`config.mk`:
```
export PLATFORM = ihp-sg13g2
export DESIGN_NAME = button_event_decoder
export DESIGN_NICKNAME = d
export VERILOG_FILES = /design/src/rtl/button_event_decoder.sv
export SDC_FILE = /design/constraint.sdc
export NUM_CORES = 1
export LEC_CHECK = 0
export BUFFER_PORTS_ARGS = -buffer_cell sg13g2_buf_2
export CAP_MARGIN = 10
export CORE_ASPECT_RATIO = 1.4
export CORE_MARGIN = 20
export CORE_UTILIZATION = 40
export DETAILED_ROUTE_END_ITERATION = 10
export PLACE_DENSITY_LB_ADDON = 0.08
export SYNTH_ARGS = -nofsm -noshare
export SYNTH_HDL_FRONTEND = slang
export SYNTH_SLANG_ARGS = --single-unit
```
`constraint.sdc`:
```
create_clock -name clk -period 1.9 [get_ports clk]
set_clock_uncertainty 0.05 [all_clocks]
set_input_delay 0.19 -clock clk [delete_from_list [all_inputs] [get_ports clk]]
set_output_delay 0.19 -clock clk [all_outputs]
set_load 0.03 [all_outputs]
```
`src/rtl/button_event_decoder.sv`:
```
// Turns a debounced button level into one-cycle short/long/double events plus a hold level.
// Thresholds are counted in milliseconds using a prescaler derived from the clock rate.
module button_event_decoder #(
    parameter int ClkRate = 10_000_000,
    parameter int LongMs  = 800,
    parameter int GapMs   = 250
) (
    input  logic clk,
    input  logic rst_n,
    input  logic db_level_i,
    output logic short_o,
    output logic long_o,
    output logic double_o,
    output logic hold_o
);

    localparam int PrescDiv = ClkRate / 1000;
    localparam int MaxMs    = (LongMs > GapMs) ? LongMs : GapMs;
    localparam int PW       = (PrescDiv > 1) ? $clog2(PrescDiv) : 1;
    localparam int MW       = (MaxMs > 0) ? $clog2(MaxMs + 1) : 1;

    localparam logic [PW-1:0] PRESC_LAST = PW'(PrescDiv - 1);
    localparam logic [MW-1:0] MS_MAX     = MW'(MaxMs);
    localparam logic [MW-1:0] LONG_MS    = MW'(LongMs);
    localparam logic [MW-1:0] GAP_MS     = MW'(GapMs);

    typedef enum logic [2:0] {
        ST_IDLE   = 3'd0,
        ST_PRESS1 = 3'd1,
        ST_HOLD   = 3'd2,
        ST_GAP    = 3'd3,
        ST_PRESS2 = 3'd4
    } state_t;

    state_t          state_r;
    state_t          state_s;
    logic            lvl_r;
    logic [PW-1:0]   presc_r;
    logic [MW-1:0]   ms_r;
    logic            short_r;
    logic            long_r;
    logic            double_r;
    logic            hold_r;
    logic            press_s;
    logic            release_s;
    logic            short_s;
    logic            long_s;
    logic            double_s;

    assign press_s   = db_level_i & ~lvl_r;
    assign release_s = ~db_level_i & lvl_r;

    // Next-state and pulse decode; release beats the long threshold, press beats the gap timeout.
    always_comb begin
        state_s  = state_r;
        short_s  = 1'b0;
        long_s   = 1'b0;
        double_s = 1'b0;
        case (state_r)
            ST_IDLE: begin
                if (press_s) begin
                    state_s = ST_PRESS1;
                end else begin
                    state_s = ST_IDLE;
                end
            end
            ST_PRESS1: begin
                if (release_s) begin
                    state_s = ST_GAP;
                end else if (ms_r == LONG_MS) begin
                    state_s = ST_HOLD;
                    long_s  = 1'b1;
                end else begin
                    state_s = ST_PRESS1;
                end
            end
            ST_HOLD: begin
                if (release_s) begin
                    state_s = ST_IDLE;
                end else begin
                    state_s = ST_HOLD;
                end
            end
            ST_GAP: begin
                if (press_s) begin
                    state_s  = ST_PRESS2;
                    double_s = 1'b1;
                end else if (ms_r == GAP_MS) begin
                    state_s = ST_IDLE;
                    short_s = 1'b1;
                end else begin
                    state_s = ST_GAP;
                end
            end
            ST_PRESS2: begin
                if (release_s) begin
                    state_s = ST_IDLE;
                end else begin
                    state_s = ST_PRESS2;
                end
            end
            default: begin
                state_s = ST_IDLE;
            end
        endcase
    end

    // State, level history and registered outputs.
    always_ff @(posedge clk or negedge rst_n) begin
        if (!rst_n) begin
            state_r  <= ST_IDLE;
            lvl_r    <= 1'b0;
            short_r  <= 1'b0;
            long_r   <= 1'b0;
            double_r <= 1'b0;
            hold_r   <= 1'b0;
        end else begin
            state_r  <= state_s;
            lvl_r    <= db_level_i;
            short_r  <= short_s;
            long_r   <= long_s;
            double_r <= double_s;
            hold_r   <= (state_s == ST_HOLD);
        end
    end

    // Millisecond time base; restarts on every state change so each state times from zero.
    always_ff @(posedge clk or negedge rst_n) begin
        if (!rst_n) begin
            presc_r <= '0;
            ms_r    <= '0;
        end else if (state_s != state_r) begin
            presc_r <= '0;
            ms_r    <= '0;
        end else if (presc_r == PRESC_LAST) begin
            presc_r <= '0;
            if (ms_r != MS_MAX) begin
                ms_r <= ms_r + MW'(1);
            end else begin
                ms_r <= ms_r;
            end
        end else begin
            presc_r <= presc_r + PW'(1);
            ms_r    <= ms_r;
        end
    end

    assign short_o  = short_r;
    assign long_o   = long_r;
    assign double_o = double_r;
    assign hold_o   = hold_r;

endmodule

```
* Word-level counts from Yosys, hierarchy flattened
Cells that the tools add are included.
Widths: inputs -> output; s select.
** Operators by class
- Equality and inequality tests :: 10
- Multiplexer cells :: 21
- Reduce and logical (&&, ||, !) cells :: 4
- Bitwise gates (word level) :: 4
- Add/subtract/negate cells :: 2
** Operators by type and width (count)
- $mux 10 :: 3
- $mux 14 :: 2
- $pmux 3 s5 :: 1
- $add 14x1->14 const B :: 1
- $eq 14x14->1 const B :: 1
- $add 10x1->10 const B :: 1
- $eq 10x10->1 const B :: 1
- $eq 10x8->1 const B :: 1
- $ne 10x10->1 const B :: 1
- $eq 3x2->1 const B :: 3
- $mux 1 :: 9
- $mux 2 :: 4
- $mux 3 :: 2
- $reduce_bool 2->1 :: 2
- $eq 3x1->1 const B :: 1
- $eq 3x3->1 const B :: 1
- $logic_not 3->1 :: 1
- $ne 3x3->1 :: 1
- $and 1x1->1 :: 2
- $not 1->1 :: 2
- $reduce_and 2->1 :: 1
** Word-level totals
- Bits of input ports :: 3
- Register bits :: 32
- Output and inout bits :: 4
- Logic and storage cells :: 49

* Longest topological paths before layout
Gate-level depths: netlist of run 1.
- Word-level depth :: 7
- Depth in mapped cells :: 9
- Gate-level depth less buffers :: 6

* Worst setup path before layout of run 1
No wires, ideal clock.
- Kind :: register to register
- From :: reg ms_r[0]
- To :: reg presc_r[10]
- Path buffers :: 2
- Setup time :: 0.120 ns
- Stages on the path, launching flop included :: 9
- Setup slack :: 0.619 ns
- Period minus slack after synthesis :: 1.281 ns
- Arrival :: 1.111 ns
- Data required time :: 1.730 ns
- Path through :: dfrbpq_1 > nor2_2 > nand3b_1 > nor4_2 > a221oi_1 > o21ai_1 > buf_8 > buf_16 > nor3_2
** On the way
- Cells in the longest elaborated chain, start to end :: 6
- Elaborated cells on any way between the ends :: 9
- Those cells by class :: eq/ne (3); mux (6)
** Ends and longest elaborated chain
- start: declaration :: line 39 : logic [MW-1:0] ms_r;
- start signal: assignment :: line 138 : ms_r <= ms_r + MW'(1);
- start signal: assignment :: line 140 : ms_r <= ms_r;
- start signal: assignment :: line 144 : ms_r <= ms_r;
- $eq 10x8->1 / $eq 10x10->1 (equally long branches) :: line 88, 70
- $mux 2, on equally long branches :: line 88, 70
- $mux 3 / $mux 2 (equally long branches) :: line 85, 68
- $pmux 3 s5 * :: line 59 : case (state_r)
- $ne 3x3->1 * :: line 132 : end else if (state_s != state_r) begin
- $mux 14 * :: line 132
- end signal: assignment :: line 143 : presc_r <= presc_r + PW'(1);
- end: declaration :: line 38 : logic [PW-1:0] presc_r;
Every way passes the cells marked *; elsewhere a longest branch is shown, timed or not.
A chain may end at the register's enable or synchronous reset.

* Worst setup path in the final report of run 1
- From :: reg ms_r[5]
- To :: reg presc_r[8]
Same word-level chain as after synthesis.

==> impl_metrics.env, run 1 <==
export IMPL_status="completed"
export IMPL_post_cts_resized=0
export IMPL_drv_fanout=0
export IMPL_hold_viol=0
export IMPL_rows=26
export IMPL_cp_start_kind="flip-flop"
export IMPL_grt_max_degree=9
export IMPL_die_h_um=143.9
export IMPL_placedCellCount=180
export IMPL_critical_path_max_fanout=8
export IMPL_seq_area_frac_synth_pct=50.85
export IMPL_required_ps=1950
export IMPL_drv_slew=0
export IMPL_cts_tree="built"
export IMPL_hp_class="input port to async pin"
export IMPL_grt_overflow=0
export IMPL_synth_ff_type="dfrbpq_1"
export IMPL_vias_per_cell=6.384
export IMPL_ant_nets=0
export IMPL_slew_headroom_pct=85.76
export IMPL_core_area_mm2=0.007265
export IMPL_synth_most_common_cell="dfrbpq_1"
export IMPL_cap_violations=0
export IMPL_pin_count=7
export IMPL_grt_pass1_vias=1201
export IMPL_rsz0062_at_grt="false"
export IMPL_synthTopCellsByArea="dfrbpq_1 (51%), nor2_2 (7.1%), xnor2_1 (5.7%)"
export IMPL_fillers=447
export IMPL_critPathKind="flip-flop to flip-flop"
export IMPL_drive_gt1_share_pct=21.58
export IMPL_path_clk_slew_ps=40
export IMPL_htreeDepth=3
export IMPL_p_leak_nw=262.6
export IMPL_grt_first_pass_wirelength_um=7308
export IMPL_yosysWarnings=1
export IMPL_gp_congestion=0.4706
export IMPL_wl_per_cell_um=23.68
export IMPL_final_nets=195
export IMPL_first_iter_violations=87
export IMPL_grt_antenna_before_repair=0
export IMPL_tapCellCount=0
export IMPL_dr_pass1_iters=4
export IMPL_endpoint_kind="flip-flop"
export IMPL_path_cells="nand4_1, nor4_1, nand3b_1, nor2b_1, o21ai_1, buf_1, buf_1, nor3_1"
export IMPL_area_growth_pct=4.767
export IMPL_multi_input_area_mm2=0.001328
export IMPL_cts_sinks=32
export IMPL_worstSkewPairLatency_ps=220
export IMPL_final_cell_area_mm2=0.003230
export IMPL_clk_path_buf_depth=2
export IMPL_ys_types=29
export IMPL_die_area_mm2=0.01643
export IMPL_ys_ff_latch=32
export IMPL_fin_tns_setup_ps=0
export IMPL_worst_path_largest_cell_delay_ps=220
export IMPL_seq_area_mm2=0.001568
export IMPL_fmax_ghz=0.6267
export IMPL_synth_top_area_share_pct=50.85
export IMPL_port_buffers=6
export IMPL_yosysTopAreaCell="dfrbpq_1"
export IMPL_ir_worst_vdd_v=0.004512
export IMPL_hpwl_um=3303
export IMPL_routed_wl_um=4500
export IMPL_via_count=1213
export IMPL_syn_area_mm2=0.003083
export IMPL_finalSetupViolCount=0
export IMPL_fin_crit_sh_pct=83.98
export IMPL_instances_no_fill=190
export IMPL_synth_fp_nets=170
export IMPL_cp_arrival_ps=1640
export IMPL_antennaDiodeCount=0
export IMPL_power_density_mw_per_mm2=515.2
export IMPL_utilization_pct=44.46
export IMPL_netlist_instances=167
export IMPL_start_util_pct=42.43
export IMPL_crit_slowest_cell="dfrbpq_1"
export IMPL_min_period_ps=1596
export IMPL_die_w_um=114.2
export IMPL_cts_root_buffer="buf_4"
export IMPL_gr_usage_all_layers_pct=4.375
export IMPL_syn_avg_cell_area_um2=18.46
export IMPL_cts_buffers_inserted=9
export IMPL_tightest_slew_ps=357.0
export IMPL_drc_errors=0
export IMPL_place_area_mm2=0.003083
export IMPL_synth_common_cells="dfrbpq_1 (32), nor2_2 (20), xnor2_1 (12)"
export IMPL_cpMostUsedCell="buf_1"
==> kinds of logic after synthesis <==
kind of cell	Yosys count	share of synthesized area, %
and+or+nand+nor	86	27.84
DFF	32	50.85
xor gates and xnor gates	23	10.83
AOI/OAI and AO/OA	14	4.414
buffers and inverters	12	6.062
==> placed cells by master (no fill, tap or decap) <==
cell type	count
o21ai_1	10
a21o_1	1
dfrbpq_1	32
a221oi_1	1
nor3_1	10
or2_2	1
xnor2_1	12
inv_1	5
dlygate4sd3_1	1
and2_1	1
nand2_1	11
buf_2	8
nand4_1	6
a21oi_1	2
nor4_2	1
nand3b_1	3
xor2_1	11
nor4_1	4
nor2_2	20
nor2b_1	7
inv_2	1
nand2b_1	4
and4_1	2
and3_1	3
nand3_1	6
nor3_2	1
nor2_1	6
buf_4	9
buf_1	11
==> flip-flops by register name (all words and copies together) (netlist names) <==
name,flops
presc_r,14
ms_r,10
state_r,3
double_o,1
hold_o,1
long_o,1
lvl_r,1
short_o,1
==> per-stage QoR <==
stage,power (W),hold WS [ps],setup slack (ps)
global route,0.001741,93.41,174.7
detailed placement,0.001346,255.7,304.1
CTS,0.001680,15.00,293.9
floorplan,0.001390,172.2,619.1
finish,0.001664,114.9,304.3
global placement,0.001339,258.6,382.9
==> per-layer routing <==
layer / global-route usage (%) / wire length (µm) / up-vias
Metal1: - / - / 640
Metal2: 12.27 / 2668 / 552
Metal3: 6.014 / 1732 / 21
Metal4: 0 / 99 / 0
Metal5: 0 / 0 / -
==> final cells by class <==
cell class                      instances  area share (%)
Clock buffer                            9           4.045
Timing Repair Buffer                   20           5.225
Multi-Input combinational cell        123           41.12
Inverter                                6           1.067
Sequential cell                        32           48.54
==> worst max-delay path, delay by kind of cell, from the launching register on <==
family | cells | cell delay, ps
buffers and inverters | 2 | 330
DFF | 1 | 220
AOI/OAI and AO/OA | 1 | 120
and+or+nand+nor | 5 | 740
==> final timing paths <==
kind	from	end	slack (ps)	depth (start not counted)
worst max-delay path	ms_r[5]	presc_r[8]	300	8
max in group asynchronous	rst_n	presc_r[7]	1170	3
worst min-delay path	rst_n	ms_r[3]	110	1
min in group clk	state_r[1]	short_o	260	2
worst min register to register	state_r[1]	short_o	260	2
worst max register to register	ms_r[5]	presc_r[8]	300	8
==> power breakdown <==
group | switching [W] | total (W) | internal, W
Combinational | 0.000186 | 0.000293 | 0.000107
Sequential | 0.0000413 | 0.00104 | 0.00100
Clock | 0.000155 | 0.000328 | 0.000173
Total | 0.000382 | 0.00166 | 0.00128
==> repair_timing <==
action                    in CTS  in global routing
hold buffers                   0                  1
hold endpoints to repair       0                  1
setup buffers                  0                  0
Note: power is estimated with default switching activity, not from simulation.
==> run 2: changes to the inputs <==
Settings changed: ABC_AREA from default to 1.
Clock period 1.9 ns to 1.4 ns, I/O delays scaled along.
==> run 2 against run 1 <==
Against the previous run: largest power group unchanged; clock power increased by 34%; worst setup slack got worse by 250 ps; critical path depth rose by 1; power rose by 34%; fmax increased by 18%; highest routed layer unchanged; register-to-register slack got worse by 250 ps; global-route usage is 0.32 points higher; area after synthesis is 5.4% lower; final area grew 2.9%; die area fell by 3.7%; routed wire length rose by 8.8%; combinational power grew 35%.
==> impl_metrics.env, run 2 <==
export IMPL_die_w_um=112.2
export IMPL_port_buffers=6
export IMPL_cts_sinks=32
export IMPL_fmax_ghz=0.7413
export IMPL_hold_viol=0
export IMPL_gp_congestion=0.4654
export IMPL_slew_headroom_pct=90.43
export IMPL_largest_reg_flops=14
export IMPL_cp_arrival_ps=1410
export IMPL_cp_start_kind="flip-flop"
export IMPL_hp_class="input port to async pin"
export IMPL_cpMostUsedCell="nor3_2"
export IMPL_fin_crit_sh_pct=96.35
export IMPL_utilization_pct=47.26
export IMPL_netlist_instances=196
export IMPL_gr_usage_all_layers_pct=4.697
export IMPL_critPathKind="flip-flop to flip-flop"
export IMPL_drc_errors=0
export IMPL_critical_path_max_fanout=5
export IMPL_path_depth=9
export IMPL_syn_area_mm2=0.002916
export IMPL_area_growth_pct=13.94
export IMPL_fillers=434
export IMPL_finalSetupViolCount=0
export IMPL_via_count=1395
export IMPL_first_iter_violations=62
export IMPL_grt_first_pass_wirelength_um=7768
export IMPL_tapCellCount=0
export IMPL_ys_ff_latch=32
export IMPL_cts_buffers_inserted=9
export IMPL_layout_common_cells="nor2_1 (32), inv_1 (29), nand2_1 (27), dfrbpq_1 (27), nor3_1 (20)"
export IMPL_drv_fanout=0
export IMPL_power_density_mw_per_mm2=672.7
export IMPL_worst_path_largest_cell_delay_ps=220
export IMPL_yosysWarnings=1
export IMPL_ant_nets=0
export IMPL_grt_max_degree=9
export IMPL_seq_area_frac_synth_pct=53.76
export IMPL_die_h_um=141.0
export IMPL_grt_antenna_before_repair=0
export IMPL_status="completed"
export IMPL_dr_pass1_iters=4
export IMPL_cap_violations=0
export IMPL_reg_largest_list="presc_r (14), ms_r (10), state_r (3)"
export IMPL_die_area_mm2=0.01582
export IMPL_cp_top_family="simple AND/OR/NAND/NOR gates"
export IMPL_crit_slowest_cell="nor3_2"
export IMPL_min_period_ps=1349
export IMPL_synth_top_area_share_pct=53.76
export IMPL_p_leak_nw=239.7
export IMPL_ys_types=19
export IMPL_synth_ff_type="dfrbpq_1"
export IMPL_tightest_slew_ps=240.0
export IMPL_ir_worst_vdd_v=0.003398
export IMPL_htreeDepth=3
export IMPL_worstSkewPairLatency_ps=220
export IMPL_path_cells="nand3_1, buf_4, nor3_2, nand4_1, nor3_2, nand3_1, buf_1, inv_1, nor3_2"
export IMPL_place_ws_ps=39.70
export IMPL_final_nets=237
export IMPL_antennaDiodeCount=0
export IMPL_vias_per_cell=6.013
export IMPL_hpwl_um=3647
export IMPL_synth_fp_nets=199
export IMPL_synth_common_cells="dfrbpq_1 (32), nor2_1 (32), inv_1 (29)"
export IMPL_setup_slack_ps=51.08
export IMPL_clk_path_buf_depth=2
export IMPL_largest_register="presc_r"
export IMPL_endpoint_kind="flip-flop"
export IMPL_syn_avg_cell_area_um2=14.88
export IMPL_crit_buf_inv=3
export IMPL_grt_overflow=0
export IMPL_drv_slew=0
export IMPL_drive_gt1_share_pct=14.22
export IMPL_required_ps=1460
export IMPL_wl_per_cell_um=21.11
export IMPL_rows=26
export IMPL_routed_wl_um=4897
export IMPL_start_util_pct=41.48
export IMPL_grt_pass1_vias=1323
export IMPL_path_clk_slew_ps=40
export IMPL_reg2reg_depth=9
export IMPL_cts_tree="built"
export IMPL_core_area_mm2=0.007029
export IMPL_synthTopCellsByArea="dfrbpq_1 (54%), nor2_1 (8.0%), nor3_1 (6.8%)"
export IMPL_cts_root_buffer="buf_4"
export IMPL_mostFrequentLayoutCell="nor2_1"
export IMPL_pin_count=7
export IMPL_yosysTopAreaCell="dfrbpq_1"
## run 2: cell count changes after synthesis, sizes merged, moves of 9 or more
cell,before,now
nor3,11,24
xor2,11,0
xnor2,12,3
inv,6,29
nand2,11,28
nor2,26,35
o21ai,10,1
## run 2: final cells by class
cell class | count | area (µm²) | area share [%]
Sequential cell | 32 | 1577 | 47.46
Multi-Input combinational cell | 133 | 1201 | 36.15
Timing Repair Buffer | 29 | 255.8 | 7.701
Inverter | 29 | 157.9 | 4.752
Clock buffer | 9 | 130.6 | 3.932
## run 2: logic make-up after synthesis
group	count (synthesis)	share of synthesized area [%]
and+or+nand+nor	124	36.96
xor gates and xnor gates	3	1.493
AOI/OAI and AO/OA	6	1.867
DFF	32	53.76
buffers and inverters	31	5.912
## run 2: power breakdown
part | total, W | switching (W) | internal (W)
clock network | 0.000439 | 0.000204 | 0.000234
logic | 0.000395 | 0.000235 | 0.000161
registers | 0.00140 | 0.0000357 | 0.00137
## run 2: metrics by stage
| stage | hold slack (ps) | instance area [µm²] | total power, W | TNS [ps] | std cells |
|---|---|---|---|---|---|
| 6_report | 113.8 | 3322 | 0.002235 | 0 | 232 |
| 5_1_grt | 104.0 | 3322 | 0.002343 | -77.92 | 232 |
| 4_1_cts | 120.5 | 3222 | 0.002228 | 0 | 224 |
| 3_5_place_dp | 189.8 | 3075 | 0.001784 | 0 | 214 |
| 3_3_place_gp | 192.0 | 3075 | 0.001783 | 0 | 214 |
| 2_1_floorplan | 122.2 | 2916 | 0.001616 | 0 | 196 |
## run 2: final timing paths
path,from,slack [ps],to
worst min-delay path,rst_n,110,presc_r[7]
min in group clk,db_level_i,160,double_o
worst max register to register,presc_r[0],50,presc_r[12]
worst max-delay path,presc_r[0],50,presc_r[12]
max in group asynchronous,rst_n,890,long_o
worst min register to register,presc_r[0],220,presc_r[0]
## run 2: metal layers
metal	GRT usage (%)	wire length [µm]	up-vias
Metal2	12.72	2861	626
Metal5	0	0	-
Metal4	0	89	0
Metal1	-	-	745
Metal3	6.840	1947	24
## run 2: what timing repair did
| item | in CTS | in global routing |
|---|---|---|
| endpoints found under the hold margin | 1 | 0 |
| hold buffers | 1 | 0 |
| setup buffers | 0 | 8 |
| resized for setup | 0 | 8 |
| endpoints found under the setup margin | 0 | 24 |
